--- src/rtl/vga_pkg.sv ---
// vga_pkg: resolution decode helpers and fill FSM state type for the VGA fill engine.
package vga_pkg;
   typedef enum logic [1:0] {IDLE, FILL, DONE} fill_state_t;
   function automatic int x_width(input logic [55:0] res);
      return res == "160x120" ? 8 : res == "320x240" ? 9 : 10;
   endfunction
   function automatic int y_width(input logic [55:0] res);
      return res == "160x120" ? 8 : res == "320x240" ? 8 : 9;
   endfunction
   function automatic int x_max(input logic [55:0] res);
      return res == "160x120" ? 159 : res == "320x240" ? 319 : 639;
   endfunction
   function automatic int y_max(input logic [55:0] res);
      return res == "160x120" ? 119 : res == "320x240" ? 239 : 479;
   endfunction
endpackage

--- src/rtl/vga_rect_norm.sv ---
// vga_rect_norm: orders rectangle corners and clips the far edges to the screen.
module vga_rect_norm #(
   parameter int X_W = 10,
   parameter int Y_W = 9,
   parameter int X_MAX = 639,
   parameter int Y_MAX = 479
) (
   input  logic [X_W-1:0] x0_i,
   input  logic [X_W-1:0] x1_i,
   input  logic [Y_W-1:0] y0_i,
   input  logic [Y_W-1:0] y1_i,
   output logic [X_W-1:0] xmin_o,
   output logic [X_W-1:0] xmax_o,
   output logic [Y_W-1:0] ymin_o,
   output logic [Y_W-1:0] ymax_o,
   output logic           off_o
);
   localparam logic [X_W-1:0] XM = X_W'(X_MAX);
   localparam logic [Y_W-1:0] YM = Y_W'(Y_MAX);
   logic [X_W-1:0] xhi;
   logic [Y_W-1:0] yhi;
   always_comb begin
      xmin_o = x0_i < x1_i ? x0_i : x1_i;
      xhi    = x0_i < x1_i ? x1_i : x0_i;
      xmax_o = xhi > XM ? XM : xhi;
      ymin_o = y0_i < y1_i ? y0_i : y1_i;
      yhi    = y0_i < y1_i ? y1_i : y0_i;
      ymax_o = yhi > YM ? YM : yhi;
      off_o  = xmin_o > XM || ymin_o > YM;
   end
endmodule

--- src/rtl/vga_fill_sequencer.sv ---
// vga_fill_sequencer: rectangle-fill engine emitting one clipped pixel per cycle
// in row-major order onto the VGA adapter write port.
module vga_fill_sequencer
   import vga_pkg::*;
#(
   parameter logic [55:0] RESOLUTION = "640x480",
   parameter int CHANNEL_SIZES = 8
) (
   input  logic                             clk,
   input  logic                             rst,
   input  logic                             pll_lock,
   input  logic                             cmd_valid,
   output logic                             cmd_ready,
   input  logic [x_width(RESOLUTION)-1:0]   cmd_x0,
   input  logic [x_width(RESOLUTION)-1:0]   cmd_x1,
   input  logic [y_width(RESOLUTION)-1:0]   cmd_y0,
   input  logic [y_width(RESOLUTION)-1:0]   cmd_y1,
   input  logic [CHANNEL_SIZES-1:0]         cmd_r,
   input  logic [CHANNEL_SIZES-1:0]         cmd_g,
   input  logic [CHANNEL_SIZES-1:0]         cmd_b,
   input  logic                             plot_stall,
   output logic [x_width(RESOLUTION)-1:0]   x_out,
   output logic [y_width(RESOLUTION)-1:0]   y_out,
   output logic [CHANNEL_SIZES-1:0]         r_out,
   output logic [CHANNEL_SIZES-1:0]         g_out,
   output logic [CHANNEL_SIZES-1:0]         b_out,
   output logic                             plot,
   output logic                             busy,
   output logic                             done
);
   localparam int X_W = x_width(RESOLUTION);
   localparam int Y_W = y_width(RESOLUTION);
   fill_state_t state_q, state_d;
   logic [X_W-1:0] cur_x_q, cur_x_d, xmin_q, xmax_q, n_xmin, n_xmax;
   logic [Y_W-1:0] cur_y_q, cur_y_d, ymax_q, n_ymin, n_ymax;
   logic [CHANNEL_SIZES-1:0] r_q, g_q, b_q;
   logic n_off, accept, last_x, last;
   vga_rect_norm #(
      .X_W(X_W), .Y_W(Y_W), .X_MAX(x_max(RESOLUTION)), .Y_MAX(y_max(RESOLUTION))
   ) u_norm (
      .x0_i(cmd_x0), .x1_i(cmd_x1), .y0_i(cmd_y0), .y1_i(cmd_y1),
      .xmin_o(n_xmin), .xmax_o(n_xmax), .ymin_o(n_ymin), .ymax_o(n_ymax), .off_o(n_off)
   );
   always_comb begin
      cmd_ready = state_q == IDLE && pll_lock && !rst;
      accept    = cmd_valid && cmd_ready;
      plot      = state_q == FILL && pll_lock && !plot_stall;
      last_x    = cur_x_q == xmax_q;
      last      = last_x && cur_y_q == ymax_q;
      state_d   = state_q == IDLE ? (accept ? (n_off ? DONE : FILL) : IDLE)
                : state_q == FILL ? (plot && last ? DONE : FILL) : IDLE;
      // scan position only moves on cycles that actually wrote a pixel
      cur_x_d   = accept ? n_xmin : plot ? (last_x ? xmin_q : cur_x_q + 1'b1) : cur_x_q;
      cur_y_d   = accept ? n_ymin : plot && last_x && !last ? cur_y_q + 1'b1 : cur_y_q;
   end
   always_ff @(posedge clk) begin
      if (rst) begin
         state_q <= IDLE;
         cur_x_q <= '0;
         cur_y_q <= '0;
         xmin_q  <= '0;
         xmax_q  <= '0;
         ymax_q  <= '0;
         r_q     <= '0;
         g_q     <= '0;
         b_q     <= '0;
      end else begin
         state_q <= state_d;
         cur_x_q <= cur_x_d;
         cur_y_q <= cur_y_d;
         if (accept) begin
            xmin_q <= n_xmin;
            xmax_q <= n_xmax;
            ymax_q <= n_ymax;
            r_q    <= cmd_r;
            g_q    <= cmd_g;
            b_q    <= cmd_b;
         end
      end
   end
   assign x_out = cur_x_q;
   assign y_out = cur_y_q;
   assign r_out = r_q;
   assign g_out = g_q;
   assign b_out = b_q;
   assign busy  = state_q != IDLE;
   assign done  = state_q == DONE;
endmodule

--- config.mk ---
export PLATFORM = asap7
export DESIGN_NAME = vga_fill_sequencer
export DESIGN_NICKNAME = d
export VERILOG_FILES = /design/src/rtl/vga_pkg.sv /design/src/rtl/vga_rect_norm.sv /design/src/rtl/vga_fill_sequencer.sv
export SDC_FILE = /design/constraint.sdc
export NUM_CORES = 1
export LEC_CHECK = 0
export ABC_AREA = 1
export BUFFER_PORTS_ARGS = -buffer_cell BUFx2_ASAP7_75t_R
export CORE_ASPECT_RATIO = 1.25
export CORE_MARGIN = 3
export CORE_UTILIZATION = 61
export CORNER = BC
export DETAILED_ROUTE_END_ITERATION = 10
export GPL_TIMING_DRIVEN = 0
export MAX_ROUTING_LAYER = M5
export PLACE_DENSITY = 0.89
export SYNTH_ARGS = -nofsm -noshare
export SYNTH_HDL_FRONTEND = slang
export SYNTH_SLANG_ARGS = --single-unit
--- constraint.sdc ---
# times in ps, capacitances in fF
create_clock -name clk -period 390 [get_ports clk]
set_input_delay 78 -clock clk [delete_from_list [all_inputs] [get_ports clk]]
set_output_delay 78 -clock clk [all_outputs]
set_load 1 [all_outputs]
Word-level counts from Yosys, hierarchy flattened --
Index checks and enable logic that the tools add are counted.
Cells by class: $add $sub $neg 2, order comparisons 6, equality and inequality tests 4, multiplexer cells 16, reductions and logical operators 17
Operators with widths (number):
- 2-to-1 mux 10 bit | 6
- 2-to-1 mux 9 bit | 5
- greater-than comparator 10 bit, second input constant | 2
- greater-than comparator 9 bit, second input constant | 2
- adder 10 x 1 -> 10 bit, second input constant | 1
- equality test 10 bit | 1
- less-than comparator 10 bit | 1
- 2-to-1 mux 2 bit | 5
- adder 9 x 1 -> 9 bit, second input constant | 1
- equality test 9 bit | 1
- logical AND 1 bit | 9
- less-than comparator 9 bit | 1
- nonzero test 2 bit | 3
- logical NOT 1 bit | 3
- equality test 2 x 1 -> 1 bit, second input constant | 1
- equality test 2 bit, second input constant | 1
- logical NOT 2 bit | 1
- logical OR 1 bit | 1
Word-level totals: flip-flop bits (word level) 74, bits of input ports 67, output and inout port bits 47, word-level logic and storage cells 54

Longest topological paths before layout --
Gate-level depths: netlist of run 1.
depth in word-level cells 7, depth in mapped cells 13

Modules after synthesis --
Synthesis of run 1 repeated with hierarchy kept, for this count alone.
Second synthesis, totals: cells, all modules 723, area total of the unflattened synthesis 83.281 µm²
By module, submodules not included:
- vga_fill_sequencer | times used 1, cells each 466, area an instance 58.670 µm², sequential area each 21.578 µm²
- vga_rect_norm | times used 1, cells each 257, area an instance 24.611 µm², sequential area each 0.000 µm²

Worst setup path before layout of run 1 --
Ideal clock, no wire load.
kind input port to flip-flop, start in rst, end reg xmax_q[6], data arrival time 238.2 ps, data required time 378.4 ps, setup slack 140.1 ps, stages 9, path buffers 3, path through BUFx2 INVx2 AND4x1 AND2x2 BUFx3 BUFx2 OA21x2 OA21x2 AOI21x1
Between the ends: cells in the longest elaborated chain, start to end 3
RTL lines:
- from (decl) | RTL line vga_fill_sequencer.sv:10 | input logic rst,
- logical NOT 1 bit | RTL line vga_fill_sequencer.sv:45 | cmd_ready = state_q == IDLE && pll_lock && !rst;
- logical AND 1 bit | RTL line vga_fill_sequencer.sv:45
- logical AND 1 bit | RTL line vga_fill_sequencer.sv:46 | accept = cmd_valid && cmd_ready;
- to (signal assigned) | RTL line vga_fill_sequencer.sv:73 | xmax_q <= n_xmax;
- to (decl) | RTL line vga_fill_sequencer.sv:34 | logic [X_W-1:0] cur_x_q, cur_x_d, xmin_q, xmax_q, n_xmin, n_xmax;
Parallel ways exist; a longest one is shown, timed or not. A chain may end at the register's enable or synchronous reset.

Worst setup path in the final report of run 1 --
start in rst, end out cmd_ready
Between the ends: cells in the longest elaborated chain, start to end 2
RTL lines:
- logical NOT 1 bit | RTL line vga_fill_sequencer.sv:45
- logical AND 1 bit | RTL line vga_fill_sequencer.sv:45
- to (decl) | RTL line vga_fill_sequencer.sv:13 | output logic cmd_ready,
Every way passes these cells.

==> results of run 1 <==
-- registers in the layout, indices dropped and copies added (netlist names) --
register,count
x_out,10
xmax_q,10
xmin_q,10
y_out,9
ymax_q,9
b_out,8
g_out,8
r_out,8
state_q,2
-- area by class of cell --
| type | count | area (µm²) |
|---|---|---|
| buffer | 37 | 3.06 |
| timing repair buffer | 111 | 8.09 |
| sequential | 74 | 21.6 |
| multi-input combinational | 454 | 47.9 |
| inverter | 101 | 4.68 |
| tap | 90 | 2.62 |
| fill | 629 | 31.0 |
| clock inverter | 1 | 0.0729 |
| clock buffer | 15 | 2.33 |
-- power breakdown --
part           switching, W  total (W)  internal [W]
logic              0.000130   0.000239      0.000109
clock network      0.000104   0.000261      0.000157
registers         0.0000124   0.000321      0.000308
-- per-layer routing --
layer | vias up | GRT usage (%) | wire (µm)
M7 | - | - | 0
M6 | 0 | - | 0
M5 | 0 | 2.30 | 72
M4 | 51 | 2.59 | 192
M3 | 328 | 14.3 | 839
M2 | 3115 | 15.9 | 706
M1 | 2414 | - | -
-- through the flow --
stage / area (µm²) / setup slack [ps] / hold WS (ps)
floorplan: 77.2 / 140 / 37.4
global route: 90.4 / 120 / 39.4
detailed placement: 88.0 / 112 / 39.9
global placement: 88.0 / 114 / 38.7
finish: 90.4 / 122 / 40.2
CTS: 90.4 / 124 / 40.0
-- cell usage in the layout (no fill, tap or decap), types with 2 or more instances in the layout --
master,netlist,routed
BUFx2,24,136
AO21x1,87,87
INVx1,86,86
DFFHQNx1,74,74
NAND2x1,69,69
AOI21x1,58,58
OA21x2,41,41
NOR2x1,40,40
OAI21x1,32,32
AND3x1,31,31
XOR2x2,19,19
INVx2,13,13
AND2x2,13,13
XNOR2x2,12,12
BUFx3,10,10
BUFx4,0,9
NAND3x1,8,8
AOI22x1,5,5
OR4x1,5,5
OR2x2,5,5
NAND2x2,5,5
BUFx6f,3,3
XOR2x1,2,2
AO22x1,2,2
AOI211x1,2,2
OAI22x1,2,2
XNOR2x1,2,2
INVx3,1,2
AO21x2,2,2
OA211x2,2,2
BUFx4f,0,2
BUFx24,0,2
-- how the worst min path moves through the flow --
stage	startpoint	end	slack [ps]
after floorplan	ymax_q[8]	ymax_q[8]	37
after global placement	ymax_q[8]	ymax_q[8]	39
after detailed placement	ymax_q[8]	ymax_q[8]	40
after CTS	ymax_q[8]	ymax_q[8]	40
after global routing	cmd_b[7]	b_out[7]	39
final	ymax_q[8]	ymax_q[8]	40
-- worst reg2reg max path, delay by kind of cell, from the launching register on --
kind | cells | stage delay [ps]
AOI/OAI and AO/OA | 3 | 45
xor gates and xnor gates | 1 | 27
buffers and inverters | 3 | 56
DFF | 1 | 54
and+or+nand+nor | 3 | 42
-- cell families after synthesis --
kind of cell | count (synthesis)
AO/OA/AOI/OAI | 236
buffers and inverters | 138
adder cells (fa/ha/maj) | 1
flip-flops | 74
AND/OR/NAND/NOR | 182
XOR/XNOR | 35
==> reports/metrics.cfg, run 1 <==
[run_status]
status = finished, final reports clean

[global_route]
track_usage_pct = 9.41
grt_max_degree = 13
grt_pass1_wl_um = 2830
grt_pass1_vias = 5675
grt_overflow = 0

[worst_setup_path]
path_class = in -> out
reg2reg_slack_ps = 153
cp.arrival_ps = 190
path_cells = BUFx2 -> INVx2 -> AND4x1 -> BUFx2 -> BUFx2
rr_endpoint = x_out[7]
path_max_fanout = 10
crit_buf_inv = 4
r2r_start = x_out[5]
max_stage_delay_ps = 30
cp-startpoint = rst
crit_top_cell = BUFx2
endpoint = cmd_ready
cp.depth = 5
required_ps = 312
critical_path.top_delay_family = buffers and inverters
cp-end-kind = output port
r2r_cells = 10
cp-start-kind = input pin
slowest_stage = AND4x1

[logic_synthesis]
synthDistinctLibCells = 40
synth_comb_area_leader = compound AO/OA/AOI/OAI gates
synth_top_area_share_pct = 27.9
synth_compound_area_share_pct = 32.3
netlist_top_cells_count = AO21x1 (87), INVx1 (86), DFFHQNx1 (74), NAND2x1 (69), AOI21x1 (58)
yosysSeqAreaShare_pct = 27.9
yosys.cell_count.top_type = AO21x1
synthAdderAreaFrac_pct = 0.170
synth_area_leader_cell = DFFHQNx1
synthCells = 666
ys_ff_latch = 74
async_flop_share_pct = 0
yosys.area_share.xor_xnor_pct = 7.34
netlist_area_um2 = 77.2
synthTopCellsByArea = DFFHQNx1 (28%), AO21x1 (9.9%), AOI21x1 (8.8%)
ys_warn_count = 1
synth-simple-area-share_pct = 22.3
synth_flop_cell = DFFHQNx1
avgSynthCellArea_um2 = 0.116
syn_nets = 733

[clock_network]
cts_max_level = 3
cts_sinks = 74
cts_root_buf = BUFx4
clkTransAtPathRegs_ps = 18
insertion_delay_ps = 48
cts_made_buffers = 9
cts_tree = done
cts_hold_buf = 0
cts.path.max_buffers = 2
cts_resized = 0
postCtsSetupRepairBufs = 0

[floorplanning]
dieArea_um2 = 299
fp-row-count = 45
pin_count = 114
core_area_um2 = 121
die_y_um = 18.6
start_util_pct = 63.6
fp.dieW_um = 16.1

[sta]
finalClockSkew_ps = 3.43
period_needed_ps = 268
fin_setup_tns_ps = 0
rsz0062_at_grt = no
slew_violations = 0
fin_crit_sh_pct = 68.7
relSlewSlack_pct = 81.1
setup_viol = 0
fmax_mhz = 3730
tightest_slew_ps = 60.6
hold_viol_final = 0

[placement]
dp_hpwl_um = 1560
post-place-cells = 867
place.gp.congestion = 0.658
port_buffers = 111

[route]
wl_per_cell_um = 2.05
drtIter0Drc = 112
dr_total_vias = 5908
ant_nets = 0
dr.pass1.iters = 2
drc = 0
vias_per_cell = 6.69
finalWirelength_um = 1810

[final_layout]
drive_gt1_share_pct = 35.7
fin_util_pct = 74.5
layout-area-overhead-vs-synth_pct = 17.0
n_antenna_cell = 0
finalNonFillerCells = 883
nNetsFinal = 855

[pwr]
power_density_nw_per_um2 = 9080
p_leak_nw = 57.8
ir_worst_vdd_uv = 4380
power_w = 0.000820

[job]
max_cap_viol_count = 0

[min_path]
hold_path.class = reg -> reg
hold_depth = 1

Note: power is estimated with default switching activity, not from simulation.
==> inputs of run 2 (changes only) <==
--- a/config.mk
+++ b/config.mk
@@ -9,12 +9,12 @@
 export BUFFER_PORTS_ARGS = -buffer_cell BUFx2_ASAP7_75t_R
 export CORE_ASPECT_RATIO = 1.25
 export CORE_MARGIN = 3
-export CORE_UTILIZATION = 61
+export CORE_UTILIZATION = 52
 export CORNER = BC
 export DETAILED_ROUTE_END_ITERATION = 10
 export GPL_TIMING_DRIVEN = 0
 export MAX_ROUTING_LAYER = M5
-export PLACE_DENSITY = 0.89
+export PLACE_DENSITY = 0.82
 export SYNTH_ARGS = -nofsm -noshare
 export SYNTH_HDL_FRONTEND = slang
 export SYNTH_SLANG_ARGS = --single-unit
==> constraint.sdc (replaced) <==
# times in ps, capacitances in fF
create_clock -name clk -period 235 [get_ports clk]
set_input_delay 47 -clock clk [delete_from_list [all_inputs] [get_ports clk]]
set_output_delay 47 -clock clk [all_outputs]
set_load 1 [all_outputs]
==> run 2 against run 1 <==
Power increased by 66%. Cell count increased by 1.4%. Clock skew is 0.19 ps lower. Critical path type is now reg -> reg. Critical endpoint is now x_out[7]. Largest cell class unchanged. Highest routed layer unchanged.
==> reports/metrics.cfg, run 2 (synthesis results as in run 1) <==
[route]
drt-m2-wl_um = 722  ; +2.3%
dr_total_vias = 6077  ; +2.9%
dr.pass1.iters = 3  ; +1
drtIter0Drc = 62  ; -45%
m3_length_um = 879  ; +4.8%
finalWirelength_um = 1880  ; +3.8%
wl_m4_um = 194  ; +1.0%
wl_per_cell_um = 2.10  ; +2.4%
vias_per_cell = 6.79  ; +1.5%
drc = 0  ; unchanged
ant_nets = 0  ; unchanged

[clock_network]
cts.path.max_buffers = 2  ; unchanged
insertion_delay_ps = 49  ; about the same
clkTransAtPathRegs_ps = 21  ; +3 ps
cts_made_buffers = 9  ; unchanged
cts_max_level = 3  ; unchanged
cts_root_buf = BUFx4
cts_sinks = 74  ; unchanged
cts_tree = done

[placement]
dpl_cell_area_um2 = 88.2  ; +0.27%
place.gp.congestion = 0.644  ; -2.1%
dp_hpwl_um = 1590  ; +1.8%
port_buffers = 111  ; unchanged

[floorplanning]
fp-row-count = 49  ; +8.9%
core_area_um2 = 144  ; +18%
start_util_pct = 53.8  ; -9.8 points
pin_count = 114  ; unchanged
die_y_um = 19.6  ; +5.6%
dieArea_um2 = 332  ; +11%
fp.dieW_um = 16.9  ; +5.2%

[final_layout]
most-common-layout-cells = BUFx2 (134), AO21x1 (87), INVx1 (86)
fillers = 770  ; +22%
fin_area_um2 = 91.5  ; +1.3%
layout-area-overhead-vs-synth_pct = 18.5
n_antenna_cell = 0  ; unchanged
drive_gt1_share_pct = 36.3  ; +0.57 points
fin_util_pct = 63.8  ; -11 points
nNetsFinal = 859  ; +0.47%
final_common_cell = BUFx2

[pwr]
ir_worst_vdd_uv = 9240  ; +110%
power_w = 0.00136  ; +66%
power_density_nw_per_um2 = 14900  ; +64%
p_leak_nw = 58.5  ; +1.1%

[global_route]
grt_pass1_wl_um = 2890  ; +2.2%
grt_max_degree = 16  ; +3
grt_overflow = 0  ; unchanged
track_usage_pct = 8.74  ; -0.67 points
grt_pass1_vias = 5670  ; -0.088%

[sta]
tightest_slew_ps = 56.4  ; -4.18 ps
fin_crit_sh_pct = 97.3
period_needed_ps = 229
setup_viol = 0  ; unchanged
whs_ps = 9.49  ; -30.7 ps
rsz0062_at_grt = no
hold_viol_final = 0  ; unchanged
fmax_mhz = 4370
finalClockSkew_ps = 3.24  ; -0.192 ps
relSlewSlack_pct = 82.4  ; +1.3 points
slew_violations = 0  ; unchanged

[run_status]
status = finished, final reports clean

[worst_setup_path]
cp-start-kind = flip-flop
cp-startpoint = x_out[1]
cp.arrival_ps = 268  ; +78 ps
r2r_start = x_out[1]
path_max_fanout = 10  ; unchanged
path_class = reg -> reg
required_ps = 274  ; -38 ps
cp-end-kind = flip-flop

[min_path]
hold_path.class = in -> reg
hp-start = cmd_r[6]

[job]
max_cap_viol_count = 0  ; unchanged

run 2: cell types whose count changed in the layout (fill, tap and decap cells not counted):
cell and delta:
BUFx3 +5, CKINVDCx5p33 +3, BUFx2 -2, BUFx4f -2
DFFHQNx1 -2, DFFHQNx2 +2, INVx5 +2, BUFx12 -1
INVx3 -1
run 2: worst paths after layout:
check                           depth (start not counted)  slack [ps]         to
worst max-delay path                                    9           6   x_out[7]
worst max register to register                          9           6   x_out[7]
worst min-delay path                                    2           9   r_out[6]
worst min register to register                          1          39  ymax_q[8]
run 2: critical path, cell delays in order (launching register included):
cell	delay [ps]
DFFHQNx1	53
XOR2x2	25
OR4x1	29
NOR2x1	11
BUFx3	22
INVx1	11
BUFx3	22
OA21x2	17
OA22x2	19
AOI21x1	8
run 2: timing repair:
item,in CTS,in global routing
setup buffers,0,4
resized for setup,0,3
endpoints found under the hold margin,0,0
setup endpoints to repair,0,11
hold buffers,0,0
run 2: final cells by class:
class	instances	area [µm²]	share of cell area [%]
Timing Repair Buffer	115	8.44	9.22
Tap cell	98	2.86	3.12
Clock buffer	11	1.79	1.96
Inverter	101	4.68	5.11
Multi-Input combinational cell	454	47.9	52.3
Sequential cell	74	21.6	23.6
Clock inverter	5	1.17	1.27
Buffer	37	3.08	3.36
run 2: routing by layer:
layer | vias up | track usage [%] | share of wire, %
M7 | - | - | 0
M6 | 0 | - | 0
M5 | 0 | 2.35 | 4.5
M4 | 51 | 2.30 | 10
M3 | 330 | 13.2 | 47
M2 | 3273 | 14.8 | 38
M1 | 2423 | - | -
run 2: per-stage QoR:
stage | instances | setup WS [ps] | setup TNS, ps
6_report | 895 | 6.23 | 0
5_1_grt | 895 | 0.114 | 0
4_1_cts | 891 | 0.0256 | 0
3_5_place_dp | 875 | -12.8 | -194
3_3_place_gp | 875 | -10.4 | -131
2_1_floorplan | 666 | 16.1 | 0
run 2: where the power goes:
| part | switching, W | internal (W) | leakage, nW |
|---|---|---|---|
| sequential | 0.0000196 | 0.000510 | 12.2 |
| clock | 0.000207 | 0.000224 | 2.04 |
| combinational | 0.000218 | 0.000182 | 44.2 |
==> inputs of run 3 (changes only) <==
--- a/config.mk
+++ b/config.mk
@@ -7,14 +7,17 @@
 export LEC_CHECK = 0
 export ABC_AREA = 1
 export BUFFER_PORTS_ARGS = -buffer_cell BUFx2_ASAP7_75t_R
+export CELL_PAD_IN_SITES_DETAIL_PLACEMENT = 2
+export CELL_PAD_IN_SITES_GLOBAL_PLACEMENT = 2
 export CORE_ASPECT_RATIO = 1.25
 export CORE_MARGIN = 3
-export CORE_UTILIZATION = 52
+export CORE_UTILIZATION = 32
 export CORNER = BC
 export DETAILED_ROUTE_END_ITERATION = 10
 export GPL_TIMING_DRIVEN = 0
 export MAX_ROUTING_LAYER = M5
-export PLACE_DENSITY = 0.82
+export PLACE_DENSITY = 0.81
+export SLEW_MARGIN = 20
 export SYNTH_ARGS = -nofsm -noshare
 export SYNTH_HDL_FRONTEND = slang
 export SYNTH_SLANG_ARGS = --single-unit
==> run 3 against run 2 <==
Fmax rose by 0.46%. Combinational power is 1% higher. Clock skew increased by 0.76 ps. Worst setup slack better by 1.0 ps. Power decreased by 5.2%. Sequential share of layout area increased by 0.11 points. Critical path type unchanged. Critical endpoint unchanged. Largest power group unchanged.
==> reports/metrics.cfg, run 3 (synthesis results as in run 1) <==
[run_status]
status = finished, final reports clean

[pwr]
ir_worst_vdd_uv = 4870  ; -47%
power_density_nw_per_um2 = 14100  ; -4.9%
p_leak_nw = 57.9  ; -0.94%

[clock_network]
cts.path.max_buffers = 2  ; unchanged
cts_tree = done
cts_max_level = 3  ; unchanged
cts_root_buf = BUFx4
cts_sinks = 74  ; unchanged
cts_made_buffers = 9  ; unchanged
clkTransAtPathRegs_ps = 19  ; -2 ps
insertion_delay_ps = 48  ; about the same

[sta]
rsz0062_at_grt = no
tightest_slew_ps = 60.7  ; +4.36 ps
relSlewSlack_pct = 81.0  ; -1.4 points
finalClockSkew_ps = 4.00  ; +0.760 ps
fin_crit_sh_pct = 96.9  ; -0.44 points
setup_viol = 0  ; unchanged
worst_slack_ps = 7.28  ; +1.04 ps
slew_violations = 0  ; unchanged
hold_viol_final = 0  ; unchanged
fin_setup_tns_ps = 0  ; unchanged
fmax_mhz = 4390  ; +0.46%
period_needed_ps = 228  ; -1.04 ps

[route]
m3_length_um = 1080  ; +23%
ant_nets = 0  ; unchanged
drtIter0Drc = 44  ; -29%
dr.pass1.iters = 3  ; unchanged
dr_total_vias = 5930  ; -2.4%
wl_m4_um = 174  ; -10%
drt-m2-wl_um = 889  ; +23%
wl_per_cell_um = 2.44  ; +16%
vias_per_cell = 6.43  ; -5.3%
drc = 0  ; unchanged
finalWirelength_um = 2250  ; +20%

[floorplanning]
fp-row-count = 63  ; +29%
start_util_pct = 32.8  ; -21 points
pin_count = 114  ; unchanged
dieArea_um2 = 465  ; +40%
core_area_um2 = 235  ; +64%
die_y_um = 23.4  ; +19%
fp.dieW_um = 19.9  ; +18%

[worst_setup_path]
cp-start-kind = flip-flop
rr_endpoint = x_out[7]
cp.arrival_ps = 265  ; -2 ps
r2r_cells = 10  ; +1
path_cells = XNOR2x2 -> NAND2x1 -> OR4x1 -> NOR2x1 -> BUFx4f -> INVx1 -> BUFx3 -> OA21x2 -> OA22x2 -> AOI21x1
path_class = reg -> reg
slowest_stage = DFFHQNx2
path_max_fanout = 10  ; unchanged
max_stage_delay_ps = 50  ; -3 ps
reg2reg_slack_ps = 7  ; about the same
crit_buf_inv = 3  ; unchanged
r2r_start = x_out[5]
critical_path.top_delay_family = buffers and inverters
cp-end-kind = flip-flop
required_ps = 273  ; about the same

[final_layout]
fin_area_um2 = 91.3  ; -0.32%
layout-area-overhead-vs-synth_pct = 18.1
n_antenna_cell = 0  ; unchanged
most-common-layout-cells = BUFx2 (136), AO21x1 (87), INVx1 (86)
nNetsFinal = 858  ; -0.12%
finalNonFillerCells = 922  ; +3.0%
fillers = 1501  ; +95%
final_common_cell = BUFx2
drive_gt1_share_pct = 36.4  ; +0.17 points

[placement]
port_buffers = 111  ; unchanged
dpl_cell_area_um2 = 89.0  ; +0.93%
preCtsSetupSlack_ps = -17.1  ; -4.31 ps
post-place-cells = 903  ; +3.2%
place.gp.congestion = 0.604  ; -6.2%
dp_hpwl_um = 1940  ; +22%

[global_route]
grt_overflow = 0  ; unchanged
grt_pass1_wl_um = 3390  ; +17%
track_usage_pct = 7.45  ; -1.3 points
grt_max_degree = 13  ; -3
grt_pass1_vias = 6188  ; +9.1%

[job]
max_cap_viol_count = 0  ; unchanged

[min_path]
hp-start = cmd_r[4]
hold_depth = 2  ; unchanged
hold_path.class = in -> reg
hold_path_end = r_out[4]

## run 3: cell types whose count changed in the layout (fill, tap and decap cells not counted)
cell and delta:
DFFHQNx1 -2, BUFx4f +3, BUFx24 -2, DFFHQNx2 +2
CKINVDCx5p33 -3, BUFx12 +2, BUFx3 -3, BUFx2 +2
## run 3: report_power, final
| part | total [W] | switching (W) | internal (W) |
|---|---|---|---|
| Sequential | 0.000532 | 0.0000200 | 0.000512 |
| Clock | 0.000354 | 0.000178 | 0.000176 |
| Combinational | 0.000405 | 0.000222 | 0.000182 |
| Total | 0.00129 | 0.000420 | 0.000870 |
## run 3: how the worst max path moves through the flow
stage / end / cells after the start / start
2_1_floorplan: xmax_q[6] / 9 / rst
3_3_place_gp: ymax_q[2] / 13 / cmd_y1[4]
3_5_place_dp: ymax_q[0] / 13 / cmd_y1[4]
4_1_cts: x_out[7] / 9 / x_out[7]
5_1_grt: x_out[8] / 10 / x_out[0]
6_report: x_out[7] / 10 / x_out[5]
## run 3: cell type report
| class | count | area [µm²] | share of cell area [%] |
|---|---|---|---|
| timing repair buffer | 114 | 8.35 | 9.15 |
| tap | 126 | 3.67 | 4.03 |
| clock buffer | 14 | 1.65 | 1.81 |
| multi-input combinational | 454 | 47.9 | 52.5 |
| buffer | 37 | 3.13 | 3.44 |
| clock inverter | 2 | 0.204 | 0.224 |
| sequential | 74 | 21.6 | 23.7 |
| inverter | 101 | 4.68 | 5.13 |
## run 3: timing repair
item	in CTS	in global routing
resized for setup	1	6
setup buffers	0	3
hold buffers	0	0
endpoints found under the setup margin	1	10
## run 3: layer usage
layer / GRT usage [%] / part of all wire, %
M7: - / 0
M6: - / 0
M5: 2.02 / 4.7
M4: 1.75 / 7.7
M3: 11.8 / 48
M2: 12.1 / 40
## run 3: per-stage QoR
step	power [W]	hold WS [ps]	utilization, %
4_1_cts	0.00130	8.87	38.6
3_5_place_dp	0.000955	38.6	37.9
3_3_place_gp	0.000946	38.9	37.9
5_1_grt	0.00133	7.02	38.8
2_1_floorplan	0.000860	37.4	-
6_report	0.00129	10.6	38.8
